This run uses the IHP SG13G2 PDK with a modified .lib file. The gates' delay, capacitance and power values were changed, so the results differ from those of the original IHP SG13G2. The other PDK files (.lef, .gds, wire RC) are unchanged.

### config.mk
export PLATFORM = ihp-sg13g2
export DESIGN_NAME = bp_inflight_queue
export DESIGN_NICKNAME = d
export VERILOG_FILES = /design/src/rtl/bp_inflight_queue.sv
export SDC_FILE = /design/constraint.sdc
export NUM_CORES = 1
export LEC_CHECK = 0
export CORE_AREA = 20 20 229 149
export CTS_BUF_LIST = sg13g2_buf_16
export CTS_CLUSTER_DIAMETER = 40
export CTS_CLUSTER_SIZE = 8
export DETAILED_ROUTE_END_ITERATION = 6
export DIE_AREA = 0 0 249 169
export DONT_BUFFER_PORTS = 1
export LIB_FILES = /design/modified/sg13g2_stdcell_typ_1p20V_25C.lib
export MAX_ROUTING_LAYER = Metal4
export PLACE_DENSITY_LB_ADDON = 0.3
export SKIP_LAST_GASP = 1
export SYNTH_ARGS = -nofsm -noshare
export SYNTH_HDL_FRONTEND = slang
export SYNTH_SLANG_ARGS = --single-unit
### constraint.sdc
create_clock -name CLK -period 1.4 [get_ports CLK]
set_clock_uncertainty 0.1 [all_clocks]
set_input_delay 0.21 -clock CLK [delete_from_list [all_inputs] [get_ports CLK]]
set_output_delay 0.21 -clock CLK [all_outputs]
set_load 0.02 [all_outputs]
### src/rtl/bp_inflight_queue.sv
// In-order queue of branch predictions awaiting resolution; emits PHT training
// updates and a mispredict flush when the oldest branch resolves.
module bp_inflight_queue #(
    parameter int HIST_W  = 12,
    parameter int DEPTH   = 8,
    parameter int PC_W    = 32,
    parameter int HASH_PC = 1
) (
    input  logic                     CLK,
    input  logic                     RESET,
    input  logic                     push_valid,
    output logic                     push_ready,
    input  logic                     push_pred,
    input  logic [HIST_W-1:0]        push_hist,
    input  logic [PC_W-1:0]          push_pc,
    input  logic                     res_valid,
    input  logic                     res_taken,
    output logic                     upd_valid,
    output logic [HIST_W-1:0]        upd_index,
    output logic                     upd_taken,
    output logic                     upd_mispredict,
    output logic                     flush,
    output logic                     underflow,
    output logic [$clog2(DEPTH):0]   count
);

    localparam int PTR_W = $clog2(DEPTH);
    localparam int CNT_W = PTR_W + 1;

    logic              r_pred [DEPTH];
    logic [HIST_W-1:0] r_idx  [DEPTH];
    logic [PTR_W-1:0]  r_rd_ptr;
    logic [PTR_W-1:0]  r_wr_ptr;

    logic              w_push;
    logic              w_pop;
    logic              w_mis;
    logic              w_flush;
    logic [HIST_W-1:0] w_push_idx;

    // The PHT index is fixed at prediction time, so it is hashed on push.
    always_comb begin
        w_push_idx = (HASH_PC != 0) ? (push_hist ^ push_pc[HIST_W+1:2]) : push_hist;
        w_push     = push_valid && push_ready;
        w_pop      = res_valid && (count != CNT_W'(0));
        w_mis      = res_taken ^ r_pred[r_rd_ptr];
        w_flush    = w_pop && w_mis;
    end

    // Readiness comes from registered occupancy only; a pop never frees a slot the same cycle.
    assign push_ready = (count != CNT_W'(DEPTH));

    // Entry storage; a push coinciding with a flush is wrong-path and never written.
    always_ff @(posedge CLK) begin
        if (w_push && !w_flush) begin
            r_pred[r_wr_ptr] <= push_pred;
            r_idx[r_wr_ptr]  <= w_push_idx;
        end
    end

    // Pointers, occupancy and registered update/flush/underflow outputs.
    always_ff @(posedge CLK) begin
        if (RESET) begin
            r_rd_ptr       <= '0;
            r_wr_ptr       <= '0;
            count          <= '0;
            upd_valid      <= 1'b0;
            upd_index      <= '0;
            upd_taken      <= 1'b0;
            upd_mispredict <= 1'b0;
            flush          <= 1'b0;
            underflow      <= 1'b0;
        end else begin
            upd_valid      <= w_pop;
            upd_mispredict <= w_flush;
            flush          <= w_flush;
            underflow      <= res_valid && (count == CNT_W'(0));
            if (w_pop) begin
                upd_index <= r_idx[r_rd_ptr];
                upd_taken <= res_taken;
            end else begin
                upd_index <= upd_index;
                upd_taken <= upd_taken;
            end

            if (w_flush) begin
                // Head retires; every younger entry is discarded by collapsing wr onto the new head.
                r_rd_ptr <= r_rd_ptr + PTR_W'(1);
                r_wr_ptr <= r_rd_ptr + PTR_W'(1);
                count    <= '0;
            end else begin
                if (w_push) begin
                    r_wr_ptr <= r_wr_ptr + PTR_W'(1);
                end else begin
                    r_wr_ptr <= r_wr_ptr;
                end
                if (w_pop) begin
                    r_rd_ptr <= r_rd_ptr + PTR_W'(1);
                end else begin
                    r_rd_ptr <= r_rd_ptr;
                end
                count <= count + CNT_W'(w_push) - CNT_W'(w_pop);
            end
        end
    end

endmodule

### ihp-sg13g2_excerpts/config.mk
# Some lines of ihp-sg13g2/config.mk
# A value set with ?= is a default, which the design's own settings replace.
export DONT_USE_CELLS += \
sg13g2_lgcp_1 \
sg13g2_sighold \
sg13g2_slgcp_1 \
sg13g2_dfrbp_2
export IO_PLACER_V ?= Metal2
export IO_PLACER_H ?= Metal3
export MIN_ROUTING_LAYER    ?= Metal2
export MAX_ROUTING_LAYER    ?= Metal5
### ihp-sg13g2_excerpts/tech.lef
# Some lines of ihp-sg13g2/lef/sg13g2_tech.lef
LAYER Metal1
  TYPE ROUTING ;
  DIRECTION HORIZONTAL ;
  PITCH 0.42 ;
  WIDTH 0.16 ;
END Metal1
LAYER Metal2
  TYPE ROUTING ;
  DIRECTION VERTICAL ;
  PITCH 0.48 ;
  WIDTH 0.20 ;
END Metal2
LAYER Metal3
  TYPE ROUTING ;
  DIRECTION HORIZONTAL ;
  PITCH 0.42 ;
  WIDTH 0.20 ;
END Metal3
LAYER Metal4
  TYPE ROUTING ;
  DIRECTION VERTICAL ;
  PITCH 0.48 ;
  WIDTH 0.20 ;
END Metal4
LAYER Metal5
  TYPE ROUTING ;
  DIRECTION HORIZONTAL ;
  PITCH 0.42 ;
  WIDTH 0.20 ;
END Metal5
# Some lines of ihp-sg13g2/lef/sg13g2_stdcell.lef
SITE CoreSite
  CLASS CORE ;
  SIZE 0.48 BY 3.78 ;
END CoreSite
### ihp-sg13g2_excerpts/setRC.tcl
# Some lines of ihp-sg13g2/setRC.tcl
# Resistance in kohm and capacitance in pF, per um of wire. Final timing uses extracted values instead.
set_layer_rc -layer Metal2 -resistance 2.53519E-03 -capacitance 1.69121E-04
set_layer_rc -layer Metal3 -resistance 1.54329E-03 -capacitance 1.82832E-04
set_layer_rc -layer Metal4 -resistance 6.31424E-04 -capacitance 1.66454E-04
set_layer_rc -layer Metal5 -resistance 6.84051E-04 -capacitance 8.57431E-05
set_wire_rc -signal -resistance 2.07259E-03 -capacitance 1.73072E-04
set_wire_rc -clock -resistance 2.48603E-03 -capacitance 1.44812E-04
### ihp-sg13g2_excerpts/modified/cells.lib
/* Modified .lib (not the original IHP SG13G2 values) */
/* An excerpt, not the whole library; the values are the modified ones that the flow read. It holds,
   for a selection of cell families, the type with the most total area after synthesis (run 1). Some
   cells of the worst setup path after synthesis (run 1) are included. Some of that path's arcs have
   their delay table, with only the index points near the path's slews and loads. Of an arc's
   conditions, only those that set its delay on the path are kept. Further tables are examples, with
   their first few index points only. Everything else is left out. */
/* /design/modified/sg13g2_stdcell_typ_1p20V_25C.lib (modified) */
library (sg13g2_stdcell_typ_1p20V_25C) {
  delay_model : table_lookup;
  capacitive_load_unit (1,pf);
  leakage_power_unit : "1pW";
  time_unit : "1ns";
  voltage_unit : "1V";
  nom_voltage : 1.2;
  power_lut_template (POWER_7x7ds1) {
    variable_1 : input_transition_time;
    variable_2 : total_output_net_capacitance;
  }
  lu_table_template (TIMING_DELAY_7x7ds1) {
    variable_1 : input_net_transition;
    variable_2 : total_output_net_capacitance;
  }
  power_lut_template (passive_POWER_7x1ds1) {
    variable_1 : input_transition_time;
  }
  cell (sg13g2_a21oi_1) {
    area : 9.072;
    cell_leakage_power : 120.201;
    pin (Y) {
      direction : "output";
      function : "!((A1*A2)+B1)";
      timing () {
        related_pin : "A1";
        timing_sense : negative_unate;
        timing_type : combinational;
        cell_rise (TIMING_DELAY_7x7ds1) {
          index_1 ("0.0186, 0.0966");
          index_2 ("0.001, 0.0234");
          values ( \
            "0.0422192, 0.160833", \
            "0.065383, 0.190046" \
          );
        }
      }
    }
    pin (A1) {
      direction : "input";
      capacitance : 0.00313448;
    }
    pin (A2) {
      direction : "input";
      capacitance : 0.00317147;
    }
    pin (B1) {
      direction : "input";
      capacitance : 0.00299342;
    }
  }
  cell (sg13g2_and4_1) {
    area : 14.5152;
    cell_leakage_power : 116.97;
    pin (X) {
      direction : "output";
      function : "(A*B*C*D)";
      timing () {
        related_pin : "B";
        timing_sense : positive_unate;
        timing_type : combinational;
        cell_rise (TIMING_DELAY_7x7ds1) {
          index_1 ("0.0186, 0.0966, 0.174");
          index_2 ("0.001, 0.0234");
          values ( \
            "0.0816531, 0.13491", \
            "0.100509, 0.153949", \
            "0.115558, 0.169933" \
          );
        }
      }
    }
    pin (A) {
      direction : "input";
      capacitance : 0.00220389;
    }
    pin (B) {
      direction : "input";
      capacitance : 0.00232108;
    }
    pin (C) {
      direction : "input";
      capacitance : 0.00231681;
    }
    pin (D) {
      direction : "input";
      capacitance : 0.00232421;
    }
  }
  cell (sg13g2_buf_16) {
    area : 45.36;
    cell_leakage_power : 1690.18;
    pin (X) {
      direction : "output";
      function : "A";
      timing () {
        related_pin : "A";
        timing_sense : positive_unate;
        timing_type : combinational;
        cell_rise (TIMING_DELAY_7x7ds1) {
          index_1 ("0.0186, 0.0966");
          index_2 ("0.001, 0.3744");
          values ( \
            "0.0464548, 0.107852", \
            "0.0776963, 0.140084" \
          );
        }
      }
    }
    pin (A) {
      direction : "input";
      capacitance : 0.0144924;
    }
  }
  cell (sg13g2_buf_8) {
    area : 23.5872;
    pin (X) {
      direction : "output";
      function : "A";
      timing () {
        related_pin : "A";
        timing_sense : positive_unate;
        timing_type : combinational;
        cell_rise (TIMING_DELAY_7x7ds1) {
          index_1 ("0.0186, 0.0966");
          index_2 ("0.001, 0.1872, 0.312");
          values ( \
            "0.0463724, 0.10683, 0.14324", \
            "0.0777532, 0.139187, 0.175473" \
          );
        }
      }
    }
    pin (A) {
      direction : "input";
      capacitance : 0.00728091;
    }
  }
  cell (sg13g2_dfrbpq_1) {
    area : 48.9888;
    cell_leakage_power : 382.887;
    pin (Q) {
      direction : "output";
      function : "IQ";
      timing () {
        related_pin : "CLK";
        timing_sense : non_unate;
        timing_type : rising_edge;
        cell_rise (TIMING_DELAY_7x7ds1) {
          index_1 ("0.0186, 0.0966, 0.174");
          index_2 ("0.001, 0.0234");
          values ( \
            "0.106292, 0.150658", \
            "0.13184, 0.176597", \
            "0.149295, 0.19397" \
          );
        }
      }
    }
    pin (CLK) {
      direction : "input";
      capacitance : 0.00324053;
      internal_power () {
        rise_power (passive_POWER_7x1ds1) {
          index_1 ("0.0186, 0.0966");
          values ( \
            "0.00740136, 0.00714254" \
          );
        }
      }
    }
    pin (D) {
      direction : "input";
      capacitance : 0.00166096;
    }
    pin (RESET_B) {
      direction : "input";
      capacitance : 0.00595139;
    }
    ff (IQ,IQN) {
      clear : "RESET_B'";
      clocked_on : "CLK";
      next_state : "D";
    }
  }
  cell (sg13g2_inv_1) {
    area : 5.4432;
    cell_leakage_power : 57.3329;
    pin (Y) {
      direction : "output";
      function : "!(A)";
      timing () {
        related_pin : "A";
        timing_sense : negative_unate;
        timing_type : combinational;
        cell_rise (TIMING_DELAY_7x7ds1) {
          index_1 ("0.0186, 0.0966, 0.174");
          index_2 ("0.001, 0.0234, 0.039");
          values ( \
            "0.0154235, 0.0636727, 0.0961028", \
            "0.0298751, 0.0955342, 0.129256", \
            "0.0370945, 0.120773, 0.158428" \
          );
        }
      }
    }
    pin (A) {
      direction : "input";
      capacitance : 0.00246601;
    }
  }
  cell (sg13g2_mux2_1) {
    area : 18.144;
    cell_leakage_power : 307.924;
    pin (X) {
      direction : "output";
      function : "(!S*A0)+(S*A1)";
      internal_power () {
        related_pin : "S";
        rise_power (POWER_7x7ds1) {
          index_1 ("0.0186, 0.0966");
          index_2 ("0.001, 0.0234, 0.039");
          values ( \
            "0.00780602, 0.00813334, 0.00815699", \
            "0.00772747, 0.00803819, 0.00808841" \
          );
        }
      }
    }
    pin (A0) {
      direction : "input";
      capacitance : 0.00239127;
    }
    pin (A1) {
      direction : "input";
      capacitance : 0.00248076;
    }
    pin (S) {
      direction : "input";
      capacitance : 0.00434327;
    }
  }
  cell (sg13g2_mux2_2) {
    area : 19.9584;
    pin (X) {
      direction : "output";
      function : "(!S*A0)+(S*A1)";
      timing () {
        related_pin : "S";
        timing_sense : negative_unate;
        timing_type : combinational;
        when : "(A0 * !A1)";
        cell_fall (TIMING_DELAY_7x7ds1) {
          index_1 ("0.0186, 0.0966, 0.174");
          index_2 ("0.001, 0.0468");
          values ( \
            "0.131167, 0.195614", \
            "0.15852, 0.223174", \
            "0.175992, 0.240486" \
          );
        }
      }
    }
    pin (A0) {
      direction : "input";
      capacitance : 0.00238399;
    }
    pin (A1) {
      direction : "input";
      capacitance : 0.00247273;
    }
    pin (S) {
      direction : "input";
      capacitance : 0.00433627;
    }
  }
  cell (sg13g2_mux4_1) {
    area : 38.1024;
    pin (X) {
      direction : "output";
      function : "(A0*(!S0*!S1))+(A1*(S0*!S1))+(A2*(!S0*S1))+(A3*(S0*S1))";
      timing () {
        related_pin : "A1";
        timing_sense : positive_unate;
        timing_type : combinational;
        cell_fall (TIMING_DELAY_7x7ds1) {
          index_1 ("0.0186, 0.0966");
          index_2 ("0.001, 0.0234");
          values ( \
            "0.132663, 0.197884", \
            "0.157716, 0.222992" \
          );
        }
      }
    }
    pin (A0) {
      direction : "input";
      capacitance : 0.00239286;
    }
    pin (A1) {
      direction : "input";
      capacitance : 0.00237338;
    }
    pin (A2) {
      direction : "input";
      capacitance : 0.0023917;
    }
    pin (A3) {
      direction : "input";
      capacitance : 0.00244482;
    }
    pin (S0) {
      direction : "input";
      capacitance : 0.00709395;
    }
    pin (S1) {
      direction : "input";
      capacitance : 0.00431552;
    }
  }
  cell (sg13g2_nand2_1) {
    area : 7.2576;
    cell_leakage_power : 77.1833;
    pin (Y) {
      direction : "output";
      function : "!(A*B)";
      timing () {
        related_pin : "A";
        timing_sense : negative_unate;
        timing_type : combinational;
        cell_rise (TIMING_DELAY_7x7ds1) {
          index_1 ("0.0186, 0.0966");
          index_2 ("0.001, 0.0234, 0.039");
          values ( \
            "0.0209006, 0.0799115, 0.119688", \
            "0.0402092, 0.119152, 0.160348" \
          );
        }
      }
    }
    pin (A) {
      direction : "input";
      capacitance : 0.00314566;
    }
    pin (B) {
      direction : "input";
      capacitance : 0.00324615;
    }
  }
  cell (sg13g2_nor2_1) {
    area : 7.2576;
    cell_leakage_power : 115.264;
    pin (Y) {
      direction : "output";
      function : "!(A+B)";
      timing () {
        related_pin : "A";
        timing_sense : negative_unate;
        timing_type : combinational;
        cell_rise (TIMING_DELAY_7x7ds1) {
          index_1 ("0.0186, 0.0966");
          index_2 ("0.001, 0.0234");
          values ( \
            "0.0356557, 0.146979", \
            "0.055769, 0.173434" \
          );
        }
      }
      internal_power () {
        related_pin : "B";
        rise_power (POWER_7x7ds1) {
          index_1 ("0.0186, 0.0966, 0.174");
          index_2 ("0.001, 0.0234, 0.039");
          values ( \
            "0.00203968, 0.00242118, 0.00242347", \
            "0.00196351, 0.00218989, 0.00222233", \
            "0.00210421, 0.0021697, 0.00218708" \
          );
        }
      }
    }
    pin (A) {
      direction : "input";
      capacitance : 0.0026758;
    }
    pin (B) {
      direction : "input";
      capacitance : 0.00256877;
    }
  }
  cell (sg13g2_o21ai_1) {
    area : 9.072;
    cell_leakage_power : 102.578;
    pin (Y) {
      direction : "output";
      function : "!((A1+A2)*B1)";
      timing () {
        related_pin : "A1";
        timing_sense : negative_unate;
        timing_type : combinational;
        cell_rise (TIMING_DELAY_7x7ds1) {
          index_1 ("0.0186, 0.0966, 0.174");
          index_2 ("0.001, 0.0234, 0.039");
          values ( \
            "0.0608258, 0.203501, 0.301195", \
            "0.086767, 0.232989, 0.330942", \
            "0.103634, 0.258226, 0.356537" \
          );
        }
      }
    }
    pin (A1) {
      direction : "input";
      capacitance : 0.00313554;
    }
    pin (A2) {
      direction : "input";
      capacitance : 0.00310676;
    }
    pin (B1) {
      direction : "input";
      capacitance : 0.00298496;
    }
  }
  cell (sg13g2_or4_2) {
    area : 16.3296;
    cell_leakage_power : 175.188;
    pin (X) {
      direction : "output";
      function : "(A+B+C+D)";
      timing () {
        related_pin : "A";
        timing_sense : positive_unate;
        timing_type : combinational;
        cell_rise (TIMING_DELAY_7x7ds1) {
          index_1 ("0.0186, 0.0966, 0.174");
          index_2 ("0.001, 0.0468, 0.078");
          values ( \
            "0.0497375, 0.0981357, 0.126524", \
            "0.0787834, 0.127341, 0.155706", \
            "0.0999277, 0.149638, 0.177819" \
          );
        }
      }
    }
    pin (A) {
      direction : "input";
      capacitance : 0.00300447;
    }
    pin (B) {
      direction : "input";
      capacitance : 0.0029193;
    }
    pin (C) {
      direction : "input";
      capacitance : 0.00288229;
    }
    pin (D) {
      direction : "input";
      capacitance : 0.00278233;
    }
  }
  cell (sg13g2_tiehi) {
    area : 7.2576;
    cell_leakage_power : 51.6788;
    pin (L_HI) {
      direction : "output";
      function : "1";
    }
  }
  cell (sg13g2_xor2_1) {
    area : 14.5152;
    cell_leakage_power : 258.744;
    pin (X) {
      direction : "output";
      function : "(A^B)";
      timing () {
        related_pin : "A";
        timing_sense : non_unate;
        timing_type : combinational;
        cell_rise (TIMING_DELAY_7x7ds1) {
          index_1 ("0.0186, 0.0966");
          index_2 ("0.001, 0.0234");
          values ( \
            "0.0375848, 0.122027", \
            "0.0558973, 0.143211" \
          );
        }
      }
    }
    pin (A) {
      direction : "input";
      capacitance : 0.00551546;
    }
    pin (B) {
      direction : "input";
      capacitance : 0.00493019;
    }
  }
}
# results with the modified .lib
* After elaboration in Yosys (flattened, before gate mapping)
Memory sizes are Yosys's and may differ from the RTL's. A register that Yosys moved wholly into a read port is not among the register bits.
Cells that the tools add are included.
** Word-level totals
- Register bits :: 14
- RAM bits :: 104
- Input bits :: 50
- Logic and storage cells :: 35
- Memories kept :: 2
** Memory list
- r_idx :: depth 8, bits a word 12, read ports 1, clocked after memory_dff 1, write ports 1, line 31 : logic [HIST_W-1:0] r_idx [DEPTH];
- r_pred :: depth 8, bits a word 1, read ports 1, clocked after memory_dff 1, write ports 1, line 30 : logic r_pred [DEPTH];
** Operators by class
- Add/sub/neg operators :: 4
- Eq/ne operators :: 1
- Muxes and demuxes :: 8
- Bitwise operators :: 2
- Reduce and logical (&&, ||, !) cells :: 11
** Operators by type and width (number)
- $mux 3 :: 6
- $xor 12x12->12 :: 1
- $add 3x1->3 const B :: 2
- $logic_and 1x1->1 :: 5
- $add 4x1->4 :: 1
- $logic_not 4->1 :: 1
- $ne 4x4->1 const B :: 1
- $reduce_bool 2->1 :: 2
- $reduce_bool 4->1 :: 1
- $sub 4x1->4 :: 1
- $mux 1 :: 2
- $reduce_or 2->1 :: 1
- $logic_not 1->1 :: 1
- $xor 1x1->1 :: 1

* Logic depth before layout (Yosys ltp)
Gate-level depths: netlist (run 1).
- Depth in word-level cells :: 7
- Mapped depth :: 9
- Mapped depth without buffers :: 5

* Worst setup path before layout (run 1)
Ideal clock, no wire load.
- Path type :: reg-to-reg
- From :: register with a tool-made name
- To :: memory r_idx[0][10]
- Library setup time :: 0.082 ns
- Arrival :: 0.986 ns
- Data required time :: 1.218 ns
- Slack :: 0.232 ns
- Stages on the path, launching flop included :: 9
- Path buffers :: 3
- Clock period less this slack :: 1.168 ns
- Cell sequence :: dfrbpq_1 mux2_2 mux4_1 mux2_2 buf_8 and4_1 buf_4 buf_16 mux2_1
** RTL lines (line)
- end: declaration :: 31

* Cells and area after synthesis (run 1), for the excerpt's cell types
** Instances and area
- dfrbpq_1 :: number 133, area of all instances 6515.5 sq um
- mux2_1 :: number 116, area of all instances 2104.7 sq um
- mux4_1 :: number 25, area of all instances 952.6 sq um
- nor2_1 :: number 44, area of all instances 319.3 sq um
- buf_16 :: number 5, area of all instances 226.8 sq um
- xor2_1 :: number 14, area of all instances 203.2 sq um
- mux2_2 :: number 8, area of all instances 159.7 sq um
- buf_8 :: number 6, area of all instances 141.5 sq um
- a21oi_1 :: number 5, area of all instances 45.4 sq um
- o21ai_1 :: number 5, area of all instances 45.4 sq um
- and4_1 :: number 3, area of all instances 43.5 sq um
- nand2_1 :: number 6, area of all instances 43.5 sq um
- inv_1 :: number 7, area of all instances 38.1 sq um
- or4_2 :: number 1, area of all instances 16.3 sq um
- tiehi :: number 1, area of all instances 7.3 sq um
- other types (14) :: number 77, area of all instances 791.1 sq um
- all cells :: number 456, area of all instances 11653.9 sq um

* Cell delays on the worst setup path before layout (run 1)
Ideal clock, no wire load.
** Start of the path
- Path type :: reg-to-reg
- Launch clock arrival :: 0.0000 ns
** Arcs
- dfrbpq_1 :: timing arc CLK -> Q, transitions rise -> rise, input transition 0.0000 ns, fanout 4, load 0.0175 pF, cell delay 0.1328 ns, output arrival 0.1328 ns
- mux2_2 :: timing arc S -> X, transitions rise -> fall, input transition 0.0548 ns, fanout 1, load 0.0023 pF, cell delay 0.1457 ns, output arrival 0.2786 ns
- mux4_1 :: timing arc A1 -> X, transitions fall -> fall, input transition 0.0292 ns, fanout 2, load 0.0086 pF, cell delay 0.1582 ns, output arrival 0.4368 ns
- mux2_2 :: timing arc S -> X, transitions fall -> rise, input transition 0.0456 ns, fanout 4, load 0.0176 pF, cell delay 0.1372 ns, output arrival 0.5739 ns
- buf_8 :: timing arc A -> X, transitions rise -> rise, input transition 0.0462 ns, fanout 10, load 0.0286 pF, cell delay 0.0665 ns, output arrival 0.6404 ns
- and4_1 :: timing arc B -> X, transitions rise -> rise, input transition 0.0240 ns, fanout 1, load 0.0033 pF, cell delay 0.0884 ns, output arrival 0.7288 ns
- buf_4 :: timing arc A -> X, transitions rise -> rise, input transition 0.0256 ns, fanout 4, load 0.0279 pF, cell delay 0.0802 ns, output arrival 0.8090 ns
- buf_16 :: timing arc A -> X, transitions rise -> rise, input transition 0.0373 ns, fanout 10, load 0.0438 pF, cell delay 0.0610 ns, output arrival 0.8700 ns
- mux2_1 :: timing arc S -> X, transitions rise -> fall, input transition 0.0213 ns, fanout 1, load 0.0017 pF, cell delay 0.1162 ns, output arrival 0.9862 ns
** At the end point
- Arrival :: 0.9862 ns
- Data required time :: 1.2182 ns
- Slack :: 0.2320 ns

# results with the modified .lib
==> out/results.tsv, run 1 <==
metric	value	unit
diodes	0	
comb_power_share	15.4	%
worst_path_max_delay_cell	mux4_1	
vdd_ir_drop_max	5.08	mV
tightest_slew	276	ps
numPortBuffers	0	
nets	699	
rrSetupSlack	80	ps
num_rows	33	
wl_per_cell	29.6	um
via_per_inst	5.81	
drv_slew	0	
critPathLaunchType	flip-flop	
syn2layout_area_growth	25.6	%
cts.path.max_buffers	3	
p_leak	0.786	uW
nFillCells	1255	
synthFlopType	dfrbpq_1	
yosys.area.top_type	dfrbpq_1	
well_tap_count	0	
drtIter0Drc	112	
synth_most_common_cell	dfrbpq_1	
slowest_delay	190	ps
hp-class	input port to flip-flop	
routed_wl	19300	um
grt_pass1_wl	30100	um
drc	0	
gp_congestion	0.593	
finalHoldViolCount	0	
place_area	12300	um2
p_int	10600	uW
hpwl	13800	um
yosys_register_bits	133	
worst-r2r-cell-count	7	
utilization	56.2	%
reg2reg_to	r_idx[7][0]	
core-area	26000	um2
grt_util_all_layers	8.80	%
grt_max_degree	24	
critPathMostFrequentCell	mux2_1	
cp-endpoint	r_idx[7][0]	
whs_path_depth	2	
drv_fanout	1	
antenna_left	0	
htree_levels	5	
overflow	0	
grt_antenna_before_repair	0	
endpoint_kind	flip-flop	
status	finished, violations left	
cts_tree	done	
max_cap_viol_count	0	
p_seq_share	39.1	%
die-width	249	um
vias	3785	
max_freq	757	MHz
synth_top_area_share	55.9	%
postSynthCellCount	456	
max-slew-margin-rel	89.0	%
p_per_area	922	nW/um2
yosys_warnings	1	
synth_area	11700	um2
min_period_over_period	94.4	%
drive_above_1_share	11.8	%
rsz0062_at_grt	false	
critical_path_class	flip-flop to flip-flop	
start_util	44.7	%
die_h	169	um
clkPwrFrac	45.5	%
arrival	1350	ps
critical_path_required	1430	ps
yosysUniqueCellTypes	29	
p_sw_share	21.8	%
power.switching	2940	uW
path_clk_slew	20	ps
cts_buffers	49	
final_area	14600	um2
synth_area_leaders	dfrbpq_1 (56%), mux2_1 (18%), mux4_1 (8.2%)	
clk-insertion-delay-late	210	ps
die_area	42100	um2
first_pass_iters	4	
clkSinkCount	133	
period_needed	1320	ps
first_global_vias	4220	
postSynthAreaPerCell	25.6	um2
io_pins	72	
cp_max_fo	8	
cts_root_buffer	buf_16	
finalSetupViolations	0	
violations	max-fanout violations	
seq_area_frac_synth	55.9	%
synth_common_cells	dfrbpq_1 (133), mux2_1 (116), nor2_1 (44), mux4_1 (25), nor3_1 (21)	
crit_chain	mux2_1, mux4_1, mux2_2, buf_1, nand4_1, buf_4, mux2_1	
[power by group through the flow]
stage | clock (uW) | sequential, uW | combinational, uW
5_1_grt | 6370 | 5390 | 2290
3_5_place_dp | 0 | 5310 | 2060
3_3_place_gp | 0 | 5250 | 2010
6_report | 6140 | 5270 | 2080
2_1_floorplan | 0 | 5070 | 1850
4_1_cts | 6180 | 5290 | 2100
[worst min path at each step]
stage | start | to | slack [ps]
3_5_place_dp | r_idx[4][7] | r_idx[4][7] | 120
3_3_place_gp | r_idx[2][9] | r_idx[2][9] | 120
2_1_floorplan | r_idx[1][10] | r_idx[1][10] | 110
4_1_cts | RESET | count[0] | 4
5_1_grt | RESET | count[0] | 8
6_report | RESET | count[0] | 30
[critical path, delay by kind of cell, from the launching register on]
kind,cells,cell delay [ps]
buffers and inverters,2,230
DFF,1,140
and+or+nand+nor,1,150
muxes,4,610
[what timing repair did]
item	CTS	global route
setup endpoints to repair	9	30
hold buffers	4	0
setup buffers	1	1
pin swaps	1	0
hold endpoints to repair	33	0
resized for setup	1	5
[metrics by stage]
step / setup TNS (ps) / total power (uW) / worst slack, ps / hold WS [ps] / std cells
4_1_cts: 0 / 13600 / 2.70 / 3.56 / 647
3_3_place_gp: 0 / 7260 / 4.78 / 119 / 588
6_report: 0 / 13500 / 78.4 / 33.9 / 652
5_1_grt: 0 / 14000 / 0.382 / 7.93 / 652
2_1_floorplan: 0 / 6920 / 232 / 112 / 588
3_5_place_dp: -91.4 / 7370 / -18.9 / 120 / 588
[metal layers]
layer   vias up  wire length [um]  share of wire [%]  global-route usage, %
Metal1     2020                 -                  -                      -
Metal2     1720              9990                 52                   15.0
Metal5        -                 0                  0                      -
Metal3       45              9030                 47                   10.8
Metal4        0               252                1.3                      0
[state kept, by name (all words and copies together), names as in the netlist, named ones only]
register   flops
upd_taken      1
r_rd_ptr       3
upd_valid      1
underflow      1
r_idx         96
flush          1
count          4
r_wr_ptr       3
r_pred         8
upd_index     12
[cell type report]
cell class,count,area (um2),share of cell area [%]
clock inverters,5,27.2,0.186
clock buffers,49,2220,15.2
multi-input cells,274,4420,30.2
tie cells,133,965,6.59
flip-flops and latches,133,6520,44.5
inverters,7,38.1,0.260
repair buffers,51,448,3.06
[cell usage in the layout (no fill, tap or decap)]
| cell type | synthesis | final |
|---|---|---|
| tiehi | 1 | 133 |
| nor3_1 | 21 | 21 |
| nand4_1 | 4 | 4 |
| nor4_1 | 2 | 2 |
| dlygate4sd3_1 | 0 | 4 |
| o21ai_1 | 5 | 5 |
| nand2_1 | 6 | 6 |
| nand3b_1 | 1 | 1 |
| a21oi_1 | 5 | 4 |
| buf_16 | 5 | 49 |
| nand3_1 | 2 | 2 |
| xnor2_1 | 6 | 6 |
| a21oi_2 | 0 | 1 |
| or2_1 | 1 | 1 |
| mux4_1 | 25 | 25 |
| nor2_1 | 44 | 44 |
| buf_1 | 14 | 30 |
| xor2_1 | 14 | 14 |
| mux2_2 | 8 | 8 |
| mux2_1 | 116 | 116 |
| buf_2 | 5 | 15 |
| dfrbpq_2 | 0 | 1 |
| dfrbpq_1 | 133 | 132 |
| nor2b_1 | 3 | 3 |
| and3_1 | 3 | 3 |
| inv_1 | 7 | 12 |
| or4_2 | 1 | 1 |
| and4_1 | 3 | 3 |
| buf_4 | 11 | 2 |
| nand2b_1 | 2 | 2 |
| and2_1 | 2 | 2 |
[cells by family (layout without fill, tap and decap cells)]
group	count (synthesis)	after routing	synth area share, %
other cells	1	133	0.0623
simple gates	95	95	7.04
compound gates	10	10	0.778
mux	149	149	27.6
flops	133	133	55.9
buf+inv	48	112	6.12
xor+xnor	20	20	2.49
Power figures use the tool's default switching activity.
==> inputs of run 2 (changes only) <==
Settings changed: ABC_AREA set to 1, CORE_AREA 20 20 229 149 to 20 20 236 153, DIE_AREA 0 0 249 169 to 0 0 256 173.
# results with the modified .lib
==> out/results.tsv, run 2 <==
metric	value	unit	change
status	finished, violations left		
violations	max-fanout violations		
die_h	173	um	+2.4%
final_area	15900	um2	+8.9%
reg_top3	r_idx (96), upd_index (12), r_pred (8)		
clk-insertion-delay-late	220	ps	about the same
clkSinkCount	133		unchanged
synth-simple-area-share	26.4	%	+19 points
grt_antenna_before_repair	0		unchanged
hpwl	19300	um	+40%
synth_common_cells	nor2_1 (223), dfrbpq_1 (133), inv_1 (113), nor2b_1 (93), a21oi_1 (34)		
holdWs	44.0	ps	+10.1 ps
p_leak	0.787	uW	about the same
critPathLaunchType	flip-flop		
routed_wl	26400	um	+37%
path_clk_slew	20	ps	about the same
synthFlopType	dfrbpq_1		
drtIter0Drc	204		+82%
cts_buffers	49		unchanged
final_common_cell	nor2_1		
drv_fanout	1		unchanged
overflow	0		unchanged
critPathMostFrequentCell	nor2_1		
synth_most_common_cell	nor2_1		
tightest_slew	300	ps	+23.9 ps
most-common-layout-cells	nor2_1 (222), dfrbpq_1 (133), tiehi (133)		
reg2reg_to	r_idx[7][4]		
arrival	1340	ps	about the same
rrSetupSlack	90	ps	+20 ps
drv_slew	0		unchanged
p_int	10700	uW	+0.89%
slowest_delay	170	ps	-20 ps
cts_root_buffer	buf_16		
antenna_left	0		unchanged
drive_above_1_share	9.16	%	-2.6 points
wl_metal3	13800	um	+52%
vdd_ir_drop_max	22.7	mV	+350%
postSynthCellCount	821		+80%
grt_util_all_layers	11.0	%	+2.2 points
postSynthAreaPerCell	15.2	um2	-41%
top_register	r_idx		
die-width	256	um	+2.8%
place_area	13500	um2	+10%
cts.path.max_buffers	3		unchanged
core-area	27700	um2	+6.3%
die_area	44300	um2	+5.2%
io_pins	72		unchanged
yosysUniqueCellTypes	32		+10%
critical_path_class	flip-flop to flip-flop		
max_cap_viol_count	0		unchanged
first_global_vias	5803		+38%
vias	5446		+44%
nets	1095		+57%
p_per_area	940	nW/um2	+2.0%
period_needed	1310	ps	-15.1 ps
finalSetupViolations	0		unchanged
yosys.area.top_type	dfrbpq_1		
min_period_over_period	93.3	%	-1.1 points
yosys_warnings	1		unchanged
first_pass_iters	4		unchanged
synthMuxAreaShare	1.89	%	-26 points
gp_congestion	0.611		+2.9%
rsz0062_at_grt	true		
htree_levels	5		unchanged
seq_area_frac_synth	52.3	%	-3.6 points
max_freq	765	MHz	+1.2%
cts_tree	done		
well_tap_count	0		unchanged
synth_area	12500	um2	+6.9%
crit_chain	nor2_1, or3_1, nor2b_1, nor2_2, xnor2_1, nor2b_2, buf_2, nor3_2, nand2_1, buf_2, nor2_1, nor2_1		
clkPwrFrac	41.0	%	-4.5 points
cp-endpoint	r_idx[7][4]		
synth_compound_area_share	8.00	%	+7.2 points
worst-r2r-cell-count	12		+5
p_seq_share	35.0	%	-4.1 points
worst_path_max_delay_cell	dfrbpq_1		
comb_power_share	24.0	%	+8.6 points
drc	0		unchanged
numPortBuffers	0		unchanged
synth_area_leaders	dfrbpq_1 (52%), nor2_1 (13%), nor2b_1 (6.8%)		
metal2Wirelength	12100	um	+21%
cp_max_fo	7		-1
synth_top_area_share	52.3	%	-3.6 points
endpoint_kind	flip-flop		
syn2layout_area_growth	28.0	%	
max-slew-margin-rel	88.0	%	-0.95 points
num_rows	34		+3.0%
finalHoldViolCount	0		unchanged
yosys_register_bits	133		unchanged
wl_per_cell	25.2	um	-15%
wl_metal4	592	um	+130%
via_per_inst	5.20		-10%
grt_pass1_wl	40000	um	+33%
critical_path_required	1440	ps	about the same
diodes	0		unchanged
power.switching	4340	uW	+48%
hp-class	input port to flip-flop		
start_util	45.0	%	+0.23 points
p_sw_share	29.0	%	+7.2 points
synth_comb_area_leader	simple AND/OR/NAND/NOR gates		
largest_reg_flops	96		unchanged
synth_xor_area_share	2.68	%	+0.19 points
grt_max_degree	19		-21%
==> run 2: cell count changes after synthesis, sizes merged, moves of 4 or more <==
cell,change
o21ai,+26
mux2,-111
nor2,+186
nor4,+6
nand2,+30
nand4,-4
mux4,-25
a21oi,+29
nor2b,+92
inv,+110
a221oi,+24
==> run 2: how the worst min path moves through the flow <==
stage,slack [ps],startpoint,depth (start not counted),end
after floorplan,110,r_pred[3],1,r_pred[3]
after global placement,120,r_idx[3][4],1,r_idx[3][4]
after detailed placement,120,r_idx[3][5],1,r_idx[3][5]
after CTS,30,RESET,3,upd_taken
after global routing,50,RESET,3,upd_taken
final,40,RESET,3,upd_taken
==> run 2: final cells by class <==
type	instances	area, um2
clock buffer	49	2220
clock inverter	5	27.2
fill	1508	11800
inverter	117	651
multi-input combinational	528	4880
sequential	133	6520
tie	133	965
timing repair buffer	83	684
==> run 2: power by group through the flow <==
stage / Combinational, uW / Sequential [uW] / Clock, uW
2_1_floorplan: 2630 / 5080 / 0
3_3_place_gp: 3410 / 5250 / 0
3_5_place_dp: 3480 / 5280 / 0
4_1_cts: 3540 / 5260 / 6180
5_1_grt: 4070 / 5360 / 6370
6_report: 3600 / 5240 / 6140
==> run 2: cell families (layout without fill, tap and decap cells) <==
kind of cell	count (synthesis)	count (layout)
AOI/OAI and AO/OA	94	94
xor gates and xnor gates	23	23
buffers and inverters	159	254
DFF	133	133
muxes	13	13
other	1	133
and+or+nand+nor	398	398
==> run 2: routing by layer <==
metal,share of wire (%),vias up,track usage (%)
Metal5,0,-,-
Metal4,2.2,0,0
Metal3,52,83,15.3
Metal2,46,2383,16.4
Metal1,-,2980,-
==> run 2: worst max-delay path: cells and delay by family (launching register included) <==
family	cells	cell delay (ps)
buffers and inverters	2	220
and+or+nand+nor	9	660
xor gates and xnor gates	1	80
DFF	1	170
==> run 2: stage by stage <==
step / util, % / setup WS (ps) / setup TNS (ps) / instances / total power [uW]
2_1_floorplan: - / 296 / 0 / 953 / 7720
3_3_place_gp: 48.7 / 70.7 / 0 / 979 / 8660
3_5_place_dp: 48.7 / 40.5 / 0 / 979 / 8760
4_1_cts: 57.1 / 2.63 / 0 / 1037 / 15000
5_1_grt: 57.6 / -57.8 / -565 / 1048 / 15800
6_report: 57.6 / 93.6 / 0 / 1048 / 15000
==> run 2: repair_timing <==
action                                  in CTS  in global routing
hold endpoints to repair                    27                  0
endpoints found under the setup margin       0                 90
hold buffers                                 4                  0
resized for setup                            0                 14
setup buffers                                0                  9
==> inputs of run 3 (changes only) <==
Settings changed: CTS_BUF_LIST sg13g2_buf_16 to sg13g2_buf_4 sg13g2_buf_8 sg13g2_buf_16.
# results with the modified .lib
==> out/results.tsv, run 3 (synthesis gave the netlist of run 2 again) <==
metric	value	unit	change
status	finished, violations left		
violations	max-fanout violations		
diodes	0		unchanged
endpoint_kind	flip-flop		
first_pass_iters	4		unchanged
syn2layout_area_growth	22.7	%	
multi_input_area	4880	um2	unchanged
drv_slew	0		unchanged
hpwl	19300	um	unchanged
wl_metal3	13600	um	-0.87%
wl_per_cell	24.9	um	-1.3%
drv_fanout	1		unchanged
arrival	1400	ps	+60 ps
num_rows	34		unchanged
wl_metal4	532	um	-10%
nets	1098		+0.27%
rsz0062_at_grt	true		
critPathMostFrequentCell	nor2_1		
cts.path.max_buffers	3		unchanged
via_per_inst	5.21		+0.19%
whs_path_depth	3		unchanged
grt_util_all_layers	10.9	%	-0.11 points
die_h	173	um	unchanged
tightest_slew	303	ps	+3.08 ps
final_common_cell	nor2_1		
drc	0		unchanged
core-area	27700	um2	unchanged
metal2Wirelength	12000	um	-0.86%
layout.cells.non_filler	1051		+0.29%
clk-insertion-delay-late	280	ps	+60 ps
critical_path_required	1500	ps	+60 ps
cts_buffers	49		unchanged
cp_max_fo	7		unchanged
start_util	45.0	%	unchanged
drive_above_1_share	9.42	%	+0.26 points
p_leak	0.797	uW	+1.3%
first_global_vias	5785		-0.31%
max_cap_viol_count	0		unchanged
seqCellArea	6520	um2	unchanged
crit_family	simple AND/OR/NAND/NOR gates		
crit_buf_inv	2		unchanged
clkSinkCount	133		unchanged
grt_max_degree	20		+1
top_register	r_idx		
htree_levels	5		unchanged
antenna_left	0		unchanged
critPathLaunchType	flip-flop		
numPortBuffers	0		unchanged
largest_reg_flops	96		unchanged
tns	0	ps	unchanged
worst-r2r-cell-count	12		unchanged
pre_cts_ws	40.5	ps	unchanged
die_area	44300	um2	unchanged
worst_path_max_delay_cell	dfrbpq_1		
max_freq	766	MHz	+0.11%
finalHoldViolCount	0		unchanged
vias	5472		+0.48%
drtIter0Drc	211		+3.4%
overflow	0		unchanged
p_per_area	874	nW/um2	-7.0%
most-common-layout-cells	nor2_1 (222), dfrbpq_1 (133), tiehi (133)		
grt_pass1_wl	39700	um	-0.75%
path_clk_slew	20	ps	about the same
crit_chain	nor2_1, or3_1, nor2b_1, nor2_2, xnor2_1, nor2b_2, buf_1, nor3_2, nand2_1, buf_2, nor2_1, nor2_1		
max-slew-margin-rel	87.9	%	-0.12 points
vdd_ir_drop_max	18.4	mV	-19%
cts_root_buffer	buf_8		
critical_path_class	flip-flop to flip-flop		
cts_tree	done		
reg_top3	r_idx (96), upd_index (12), r_pred (8)		
nFillCells	1564		+3.7%
slowest_delay	170	ps	about the same
path_depth	12		unchanged
die-width	256	um	unchanged
grt_antenna_before_repair	0		unchanged
well_tap_count	0		unchanged
finalSetupViolations	0		unchanged
utilization	55.2	%	-2.4 points
routed_wl	26100	um	-1.1%
io_pins	72		unchanged
hp-class	input port to flip-flop		
gp_congestion	0.611		unchanged
min_period_over_period	93.2	%	-0.10 points
setup_slack	95.0	ps	+1.46 ps
period_needed	1300	ps	-1.46 ps
power	13400	uW	-11%
dp_cells	979		unchanged
min_from	push_pc[11]		
## run 3: cell count changes in the layout (fill, tap and decap cells not counted)
| cell | delta |
|---|---|
| inv_1 | -5 |
| buf_2 | -2 |
| buf_4 | +5 |
| buf_8 | +33 |
| buf_16 | -33 |
| buf_1 | +5 |
## run 3: where the power goes
| group | switching [uW] | internal, uW |
|---|---|---|
| logic | 2200 | 1410 |
| registers | 526 | 4710 |
| clock network | 1400 | 3110 |
## run 3: metal layers
metal	GRT usage (%)	part of all wire, %
Metal4	0	2.0
Metal3	15.1	52
Metal5	-	0
Metal2	16.4	46
## run 3: path summary, 6_finish.rpt
kind | to | slack [ps]
setup / recovery | r_idx[7][4] | 100
setup reg to reg | r_idx[7][4] | 100
hold / removal | r_idx[6][9] | 50
hold reg to reg | r_pred[3] | 130
## run 3: per-stage QoR
stage | cell area [um2] | hold slack [ps]
global placement | 13500 | 120
finish | 15300 | 48.4
detailed placement | 13500 | 123
floorplan | 13400 | 113
CTS | 15100 | 29.4
global route | 15300 | 36.4
## run 3: layout make-up
class	instances	share of cell area [%]
flip-flops and latches	133	42.6
multi-input cells	528	31.9
clock buffers	54	10.3
inverters	117	4.26
tie cells	133	6.31
repair buffers	86	4.59
## run 3: what timing repair did
action | CTS | global route
gates resized for setup | 0 | 13
hold buffers | 4 | 0
setup buffers | 0 | 11
endpoints found under the hold margin | 32 | 0
endpoints found under the setup margin | 0 | 85
## run 3: tightest hold or removal path: stages
cell    delay [ps]
xor2_1         100
nor2_1          60
nor2_1          30
